`src/rtl/timer_counter.sv`:
```
// Bus-mapped countdown timer with one-shot/auto-reload modes and a level IRQ.
// Optional macro TC_COUNT_WR_EN makes the COUNT register CPU-writable.
module timer_counter #(
  parameter int CNT_WIDTH = 32
) (
  input  logic        clk,
  input  logic        reset,
  input  logic [31:0] Addr,
  input  logic        WE,
  input  logic [31:0] Din,
  output logic [31:0] Dout,
  output logic        IRQ
);

  typedef enum logic [1:0] {
    S_IDLE = 2'd0,
    S_LOAD = 2'd1,
    S_CNT  = 2'd2,
    S_INT  = 2'd3
  } state_t;

  localparam logic [CNT_WIDTH-1:0] ONE = CNT_WIDTH'(1);

`ifdef TC_COUNT_WR_EN
  localparam bit COUNT_WR = 1'b1;
`else
  localparam bit COUNT_WR = 1'b0;
`endif

  state_t               state;
  logic                 ctrl_en;
  logic [1:0]           ctrl_mode;
  logic                 ctrl_im;
  logic [CNT_WIDTH-1:0] preset;
  logic [CNT_WIDTH-1:0] count;
  logic                 flag;

  logic wr_ctrl;
  logic wr_preset;
  logic wr_count;
  logic auto_reload;
  logic unused_addr;

  assign wr_ctrl     = WE && (Addr[3:2] == 2'd0);
  assign wr_preset   = WE && (Addr[3:2] == 2'd1);
  assign wr_count    = WE && (Addr[3:2] == 2'd2);
  // Only MODE=01 reloads; the undefined 1x encodings behave as one-shot.
  assign auto_reload = (ctrl_mode == 2'b01);
  assign unused_addr = ^{Addr[31:4], Addr[1:0]};

  assign IRQ = ctrl_im & flag;

  always_comb begin
    Dout = '0;
    case (Addr[3:2])
      2'd0:    Dout = {28'd0, ctrl_im, ctrl_mode, ctrl_en};
      2'd1:    Dout = 32'(preset);
      2'd2:    Dout = 32'(count);
      default: Dout = '0;
    endcase
  end

  always_ff @(posedge clk or negedge reset) begin
    if (!reset) begin
      state     <= S_IDLE;
      ctrl_en   <= 1'b0;
      ctrl_mode <= 2'b00;
      ctrl_im   <= 1'b0;
      preset    <= '0;
      count     <= '0;
      flag      <= 1'b0;
    end else begin
      case (state)
        S_IDLE: begin
          if (ctrl_en) state <= S_LOAD;
        end
        S_LOAD: begin
          count <= preset;
          state <= S_CNT;
        end
        S_CNT: begin
          if (!ctrl_en) begin
            state <= S_IDLE;
          end else if (count <= ONE) begin
            count <= '0;
            flag  <= 1'b1;
            state <= S_INT;
          end else begin
            count <= count - ONE;
          end
        end
        S_INT: begin
          if (auto_reload) flag <= 1'b0;
          else             ctrl_en <= 1'b0;
          state <= S_IDLE;
        end
        default: state <= S_IDLE;
      endcase

      // CPU writes come last so they win over the FSM updates on the same edge.
      if (wr_ctrl) begin
        ctrl_en   <= Din[0];
        ctrl_mode <= Din[2:1];
        ctrl_im   <= Din[3];
        flag      <= 1'b0;
      end
      if (wr_preset) begin
        preset <= Din[CNT_WIDTH-1:0];
        flag   <= 1'b0;
      end
      if (COUNT_WR && wr_count) count <= Din[CNT_WIDTH-1:0];
    end
  end

endmodule

```
`config.mk`:
```
export PLATFORM = asap7
export DESIGN_NAME = timer_counter
export DESIGN_NICKNAME = d
export VERILOG_FILES = /design/src/rtl/timer_counter.sv
export SDC_FILE = /design/constraint.sdc
export NUM_CORES = 1
export LEC_CHECK = 0
export ABC_AREA = 1
export ABC_CLOCK_PERIOD_IN_PS = 272
export BUFFER_PORTS_ARGS = -buffer_cell BUFx2_ASAP7_75t_R
export CAP_MARGIN = 20
export CORE_MARGIN = 2
export CORE_UTILIZATION = 58
export CORNER = BC
export DETAILED_ROUTE_END_ITERATION = 10
export PLACE_DENSITY = 0.83
export RECOVER_POWER = 50
export SETUP_SLACK_MARGIN = 40.0
export SLEW_MARGIN = 5
export SYNTH_ARGS = -nofsm -noshare
export SYNTH_HDL_FRONTEND = slang
export SYNTH_SLANG_ARGS = --single-unit
```
`constraint.sdc`:
```
# times in ps, capacitances in fF
create_clock -name clk -period 272 [get_ports clk]
set_input_delay 54.4 -clock clk [delete_from_list [all_inputs] [get_ports clk]]
set_output_delay 54.4 -clock clk [all_outputs]
set_load 1 [all_outputs]
```
==> flow_summary.json, run 1 <==
{
  "status": "finished, final reports clean",
  "syn_inst": 578,
  "clk_latency_ps": 48,
  "peakVddDrop_mv": 11.4,
  "start_kind": "input pin",
  "reg2reg_slack_ps": 45,
  "wirelength_mm": 1.60,
  "fin_crit_ps": 238,
  "seq_area_frac_synth_pct": 36.3,
  "drive_gt1_share_pct": 23.1,
  "htree_levels": 3,
  "grt_use_m4_pct": 2.43,
  "dp_hpwl_mm": 1.22,
  "die_h_um": 15.3,
  "postCtsHoldBufs": 0,
  "grt_pass1_wl_mm": 2.57,
  "remaining_drc_errors": 0,
  "diodes": 0,
  "synth_ff_type": "DFFASRHQNx1",
  "hp-start": "Din[3]",
  "fin_ws_ps": 34.2,
  "clk_pin_slew_ps": 17,
  "fp.dieW_um": 15.3,
  "syn_to_final_growth_pct": 16.1,
  "cts_tree": "done",
  "cp-end-kind": "output pin",
  "slew_headroom_pct": 59.6,
  "finalHoldViolCount": 0,
  "synth_area_um2": 74.1,
  "grt_max_degree": 40,
  "pin_count": 100,
  "grt_use_m3_pct": 18.9,
  "root_buffer": "BUFx4",
  "min_to": "ctrl_im$_DFFE_PN0P_",
  "nFillCells": 711,
  "tightest_slew_ps": 129,
  "vias": 5606,
  "fin_area_um2": 86.0,
  "wl_per_cell_um": 1.98,
  "fmax_mhz": 4210,
  "m2_usage_pct": 17.0,
  "grt_overflow": 0,
  "gp_congestion": 0.581,
  "grt_usage_pct": 8.49,
  "whs_ps": 19.2,
  "numCtsBuffers": 9,
  "timing.rr.start": "state[0]$_DFFE_PN0P_",
  "drt_iter0_markers": 106,
  "pwr_density_cell_mw_per_mm2": 25300,
  "synth_seq_cells": 71,
  "async_flop_share_pct": 100,
  "busiest_layer": "M3",
  "cts_sinks": 71,
  "wl_m2_um": 513,
  "dr_wl_m4_um": 173,
  "core_um2": 124,
  "period_share_pct": 87.4,
  "fin_nets": 786,
  "post-place-ws_ps": 36.3,
  "port_buffers": 69,
  "hold_path.class": "input pin to flop",
  "initial_core_util_pct": 59.6,
  "skew_ps": 3.78,
  "avgSynthCellArea_um2": 0.128,
  "cts_max_path_buffers": 2,
  "drv_cap": 0,
  "worstRegToRegCells": 7,
  "first_pass_iters": 4,
  "synth_top_area_cell": "DFFASRHQNx1",
  "place_area_um2": 83.8,
  "r2r-end": "count[7]$_DFFE_PN0P_",
  "rows": 41,
  "yosysTopAreaCellShare_pct": 36.3,
  "antenna_left": 0,
  "avgViaCountPerCell": 6.96,
  "die_area_um2": 234,
  "final-max-slew-violation-count": 0,
  "routed-wl-m3_um": 848,
  "grt_pass1_vias": 5407,
  "p_leak_nw": 41.9,
  "yosys_warnings": 1,
  "finalSetupViolations": 0,
  "crit_required_ps": 218,
  "setup_tns_ps": 0,
  "cp_max_fo": 39,
  "cp.arrival_ps": 183,
  "synthTopCellsByArea": "DFFASRHQNx1, NOR2x1, NAND2x1",
  "yosysUniqueCellTypes": 23,
  "holdPathStages": 2,
  "path_class": "input pin to output pin",
  "rsz0062_at_grt": "no"
}
## layout make-up
| type | instances | area (um^2) | share of cell area, % |
|---|---|---|---|
| sequential | 71 | 26.9 | 31.3 |
| multi-input combinational | 397 | 41.3 | 48.0 |
| clock buffer | 14 | 1.65 | 1.92 |
| inverter | 81 | 3.56 | 4.14 |
| tap | 82 | 2.39 | 2.78 |
| tie | 71 | 3.11 | 3.61 |
| timing repair buffer | 88 | 6.94 | 8.07 |
| clock inverter | 2 | 0.146 | 0.169 |
## layer usage
| layer | share of wire (%) | up-vias |
|---|---|---|
| M1 | - | 2091 |
| M4 | 11 | 61 |
| M2 | 32 | 3053 |
| M7 | 0 | - |
| M5 | 4.0 | 0 |
| M3 | 53 | 401 |
| M6 | 0 | 0 |
## cells in the final DEF (no fill, tap or decap), drive strengths merged
cell type  Yosys  routed
AND2           5       5
AND3          34      34
AO21          58      58
AO22          32      32
AO32           2       2
AOI21         36      36
AOI22         10      10
BUF           28     102
DFFASRHQN     71      71
INV           81      83
NAND2         82      82
NOR2          89      89
NOR3           2       2
OA21          15      15
OAI21         18      18
TIEHI          1      71
XNOR2          1       1
XOR2          13      13
## worst max-delay path by stage
stage                                      from                     to  slack (ps)  cells past startpoint
after floorplan                         Addr[3]               Dout[31]          72                      5
after global placement                  Addr[3]               Dout[18]          36                      6
after detailed placement                Addr[3]                Dout[9]          36                      6
after CTS                 count[24]$_DFFE_PN0P_  count[19]$_DFFE_PN0P_          40                      8
after global routing                    Addr[3]               Dout[17]          34                      6
final                                   Addr[3]               Dout[17]          34                      6
## where the power goes
| part | leakage, nW | total [mW] | switching (mW) | internal, mW |
|---|---|---|---|---|
| logic | 32.2 | 1.13 | 0.659 | 0.475 |
| registers | 8.26 | 0.749 | 0.197 | 0.553 |
| clock network | 1.40 | 0.291 | 0.142 | 0.149 |
## synthesized netlist by cell type (13+ instances only)
cell type	n
NOR2x1	83
XOR2x2	13
AO22x1	32
AO21x1	58
DFFASRHQNx1	71
OAI21x1	18
NAND2x2	20
INVx1	80
BUFx2	22
AND3x1	34
AOI21x1	36
NAND2x1	62
OA21x2	15
## registers in the layout (all words and copies together), names as in the netlist
name and flops:
flag 1, count 32, ctrl_en 1, ctrl_im 1, state 2, preset 32, ctrl_mode 2
## metrics by stage
| stage | utilization (%) | cells | total power [mW] |
|---|---|---|---|
| 6_report | 69.2 | 806 | 2.17 |
| 5_1_grt | 69.2 | 806 | 2.25 |
| 4_1_cts | 68.9 | 801 | 2.16 |
| 2_1_floorplan | - | 648 | 1.70 |
| 3_5_place_dp | 67.4 | 785 | 1.87 |
| 3_3_place_gp | 67.4 | 785 | 1.84 |
## logic make-up (layout without fill, tap and decap cells)
group / after synthesis / after routing / synth area share [%]
XOR/XNOR: 14 / 14 / 3.03
flip-flops: 71 / 71 / 36.3
AO/OA/AOI/OAI: 171 / 171 / 25.4
buffers and inverters: 109 / 185 / 7.91
AND/OR/NAND/NOR: 212 / 212 / 27.3
other: 1 / 71 / 0.0591
## critical path, stage by stage
cell,delay [ps]
BUFx2,12
INVx1,13
AND2x2,21
BUFx6f,18
AO22x1,32
BUFx2,14
## timing repair
action                     4_1_cts  5_1_grt
resized for setup                1        2
setup buffers                    0        5
setup endpoints to repair       19       45
pin swaps                        0        2
Note: power is estimated with default switching activity, not from simulation.
==> run 2, diff against run 1 <==
--- a/config.mk
+++ b/config.mk
@@ -14,5 +14,5 @@
 export CORNER = BC
 export DETAILED_ROUTE_END_ITERATION = 10
-export PLACE_DENSITY = 0.83
+export PLACE_DENSITY = 0.8
 export RECOVER_POWER = 50
 export SETUP_SLACK_MARGIN = 40.0
==> constraint.sdc (replaced) <==
# times in ps, capacitances in fF
create_clock -name clk -period 272 [get_ports clk]
set_input_delay 54.4 -clock clk [delete_from_list [all_inputs] [get_ports clk]]
set_output_delay 54.4 -clock clk [all_outputs]
set_load 5 [all_outputs]
==> flow_summary.json, run 2 (same netlist as run 1, synthesis figures left out) <==
{
  "whs_ps": 19.8,
  "fmax_mhz": 4230,
  "first_pass_iters": 4,
  "clk_latency_ps": 47,
  "p_leak_nw": 42.8,
  "largestRegisters": "count: 32 flops, preset: 32 flops",
  "crit_slowest_cell": "AO22x1",
  "cp_max_fo": 27,
  "path_class": "input pin to output pin",
  "cp_num_buf_inv": 4,
  "startpoint": "Addr[3]",
  "wirelength_mm": 1.54,
  "hp-start": "Din[2]",
  "start_kind": "input pin",
  "grt_pass1_vias": 5165,
  "fin_cells": 823,
  "numCtsBuffers": 9,
  "root_buffer": "BUFx4",
  "pin_count": 100,
  "worst_path_most_repeated_cell": "BUFx2",
  "cp_top_family": "buffers and inverters",
  "fp.dieW_um": 15.3,
  "cts_sinks": 71,
  "hold_path.class": "input pin to flop",
  "setup_tns_ps": 0,
  "cts_max_path_buffers": 2,
  "grt_usage_pct": 8.22,
  "status": "finished, final reports clean",
  "drv_cap": 0,
  "dpl.cell_count": 786,
  "final-max-slew-violation-count": 0,
  "fin_nets": 805,
  "rsz0062_at_grt": "no",
  "cp_slowest_stage_delay_ps": 27,
  "remaining_drc_errors": 0,
  "antenna_left": 0,
  "vias": 5507,
  "skew_ps": 2.98,
  "period_share_pct": 86.9,
  "diodes": 0,
  "port_buffers": 69,
  "layout_common_cells": "NOR2x1, INVx1, BUFx2",
  "crit_required_ps": 218,
  "clk_pin_slew_ps": 17,
  "die_h_um": 15.3,
  "htree_levels": 3,
  "cp-end-kind": "output pin",
  "nFillCells": 667,
  "finalSetupViolations": 0,
  "fin_ws_ps": 35.5,
  "pwr_density_cell_mw_per_mm2": 25900,
  "rows": 41,
  "core_um2": 124,
  "layout_commonest_cell": "NOR2x1",
  "grt_max_degree": 33,
  "timing.rr.start": "count[1]$_DFFE_PN0P_",
  "gp_congestion": 0.586,
  "die_area_um2": 234,
  "cp_cell_sequence": "BUFx2 -> INVx1 -> AND2x2 -> BUFx6f -> AO22x1 -> BUFx2",
  "power_mw": 2.26,
  "post-place-ws_ps": 38.9,
  "grt_overflow": 0,
  "syn_to_final_growth_pct": 18.0,
  "peakVddDrop_mv": 12.4,
  "drive_gt1_share_pct": 24.6,
  "slew_headroom_pct": 64.7,
  "postCtsHoldBufs": 0,
  "avgViaCountPerCell": 6.69,
  "tightest_slew_ps": 113,
  "grt_pass1_wl_mm": 2.50,
  "dp_hpwl_mm": 1.19,
  "finalHoldViolCount": 0,
  "fin_crit_ps": 236,
  "drt_iter0_markers": 108,
  "cp.arrival_ps": 182,
  "wl_per_cell_um": 1.88,
  "cts_tree": "done",
  "initial_core_util_pct": 59.6
}
==> run 2: stage by stage <==
step / util (%) / instance area, um^2
floorplan: - / 77.1
global placement: 67.4 / 83.8
detailed placement: 67.4 / 83.8
CTS: 68.9 / 85.6
global route: 70.3 / 87.4
finish: 70.3 / 87.4
==> run 2: area by class of cell <==
cell class,count,area (um^2),share of cell area (%)
clock buffers,14,1.60,1.84
flip-flops and latches,71,26.9,30.8
tie cells,71,3.11,3.55
repair buffers,107,8.57,9.81
multi-input cells,397,41.2,47.2
well taps,82,2.39,2.74
inverters,81,3.56,4.07
==> run 2: repair_timing <==
action | CTS | global route
pin swaps | 0 | 1
resized for setup | 1 | 1
setup endpoints to repair | 8 | 13
setup buffers | 2 | 21
==> run 2: path summary, 6_finish.rpt <==
kind                                             to  cells past startpoint  slack (ps)
max                                        Dout[23]                      6          36
min reg2reg                   count[11]$_DFFE_PN0P_                      1          48
min                        ctrl_mode[1]$_DFFE_PN0P_                      2          20
max in group asynchronous     count[17]$_DFFE_PN0P_                      2         168
max reg2reg                   count[10]$_DFFE_PN0P_                      8          50
min in group asynchronous     count[22]$_DFFE_PN0P_                      1          22
==> run 2: power breakdown <==
group          internal (mW)  switching (mW)  total (mW)
sequential             0.553           0.169       0.722
combinational          0.527           0.742        1.27
clock                  0.142           0.131       0.273
==> run 2: layer usage <==
metal / global-route usage [%] / wire, um
M4: 2.41 / 152
M2: 17.4 / 533
M5: 2.67 / 59
M7: 0 / 0
M6: 0 / 0
M3: 17.5 / 798
==> run 3, diff against run 2 <==
CORE_MARGIN = default   (was 2)
==> flow_summary.json, run 3 (same netlist as run 1, synthesis figures left out) <==
{
  "tightest_slew_ps": 247,
  "cts_tree": "done",
  "hp-start": "Din[2]",
  "cts_sinks": 71,
  "die_area_um2": 177,
  "root_buffer": "BUFx4",
  "fin_crit_ps": 238,
  "cp_num_buf_inv": 4,
  "fp.dieW_um": 13.3,
  "rows": 41,
  "slew_headroom_pct": 23.0,
  "numCtsBuffers": 9,
  "timing.rr.start": "count[16]$_DFFE_PN0P_",
  "path_depth": 6,
  "drt_iter0_markers": 121,
  "avgViaCountPerCell": 6.73,
  "startpoint": "Addr[3]",
  "rsz0062_at_grt": "yes",
  "r2r-end": "count[0]$_DFFE_PN0P_",
  "port_buffers": 69,
  "initial_core_util_pct": 59.6,
  "grt_max_degree": 72,
  "crit_slowest_cell": "AND2x2",
  "die_h_um": 13.3,
  "core_um2": 124,
  "status": "finished, final reports clean",
  "peakVddDrop_mv": 12.3,
  "vias": 5490,
  "period_share_pct": 87.6,
  "whs_ps": 19.6,
  "cp_max_fo": 30,
  "worst_path_most_repeated_cell": "BUFx2",
  "htree_levels": 3,
  "antenna_left": 0,
  "layout_common_cells": "NOR2x1, INVx1, BUFx2",
  "dp_hpwl_mm": 1.12,
  "drv_cap": 0,
  "wl_per_cell_um": 1.87,
  "syn_to_final_growth_pct": 17.4,
  "gp_congestion": 0.569,
  "post-route-util_pct": 69.9,
  "worstRegToRegCells": 8,
  "cp_cell_sequence": "BUFx2 -> INVx1 -> AND2x2 -> BUFx6f -> AO22x1 -> BUFx2",
  "finalHoldViolCount": 0,
  "cts_max_path_buffers": 2,
  "drive_gt1_share_pct": 24.0,
  "layout_commonest_cell": "NOR2x1",
  "pin_count": 100,
  "grt_pass1_vias": 5303,
  "fin_nets": 796,
  "place_area_um2": 83.6,
  "clk_latency_ps": 47,
  "first_pass_iters": 3,
  "power_mw": 2.29,
  "clk_pin_slew_ps": 17,
  "remaining_drc_errors": 0,
  "cp.arrival_ps": 184,
  "cp_slowest_stage_delay_ps": 27,
  "grt_overflow": 0,
  "grt_pass1_wl_mm": 2.49,
  "pwr_density_cell_mw_per_mm2": 26400,
  "setup_tns_ps": 0,
  "grt_usage_pct": 10.8,
  "fin_area_um2": 86.9,
  "start_kind": "input pin",
  "hold_path.class": "input pin to flop",
  "skew_ps": 2.48,
  "cp_top_family": "buffers and inverters",
  "path_class": "input pin to output pin",
  "crit_required_ps": 218,
  "p_leak_nw": 42.5,
  "finalSetupViolations": 0,
  "cp-end-kind": "output pin",
  "diodes": 0,
  "holdPathStages": 2,
  "fmax_mhz": 4200,
  "final-max-slew-violation-count": 0,
  "reg2reg_slack_ps": 45,
  "wirelength_mm": 1.52,
  "largestRegisters": "count: 32 flops, preset: 32 flops",
  "min_to": "ctrl_mode[1]$_DFFE_PN0P_"
}
[run 3: area by class of cell]
type / count / area, um^2
Fill cell: 674 / 37.4
Clock inverter: 1 / 0.0729
Tie cell: 71 / 3.11
Tap cell: 82 / 2.39
Inverter: 81 / 3.57
Timing Repair Buffer: 98 / 7.65
Multi-Input combinational cell: 397 / 41.2
Sequential cell: 71 / 26.9
Clock buffer: 15 / 1.98
[run 3: worst max-delay path by stage]
stage | end
global route | Dout[18]
CTS | Dout[18]
finish | Dout[18]
floorplan | Dout[31]
detailed placement | preset[17]$_DFFE_PN0P_
global placement | preset[14]$_DFFE_PN0P_
[run 3: repair_timing]
action,CTS,global route
hold buffers,0,0
setup buffers,3,12
resized for setup,0,2
cloned,0,0
setup endpoints to repair,2,28
[run 3: per-stage QoR]
stage	instances	worst slack, ps
2_1_floorplan	648	61.5
3_3_place_gp	785	40.0
3_5_place_dp	785	39.4
4_1_cts	804	40.5
5_1_grt	816	33.0
6_report	816	33.7
[run 3: power by group]
part	switching, mW	internal (mW)
registers	0.187	0.553
clock network	0.142	0.184
logic	0.721	0.507
total	1.05	1.24
[run 3: layer usage]
layer,vias up,wire length (um),global-route usage (%)
M1,2111,-,-
M2,2995,524,23.3
M3,333,808,23.4
M4,51,136,2.37
M5,0,54,3.76
M6,0,0,0
M7,-,0,0
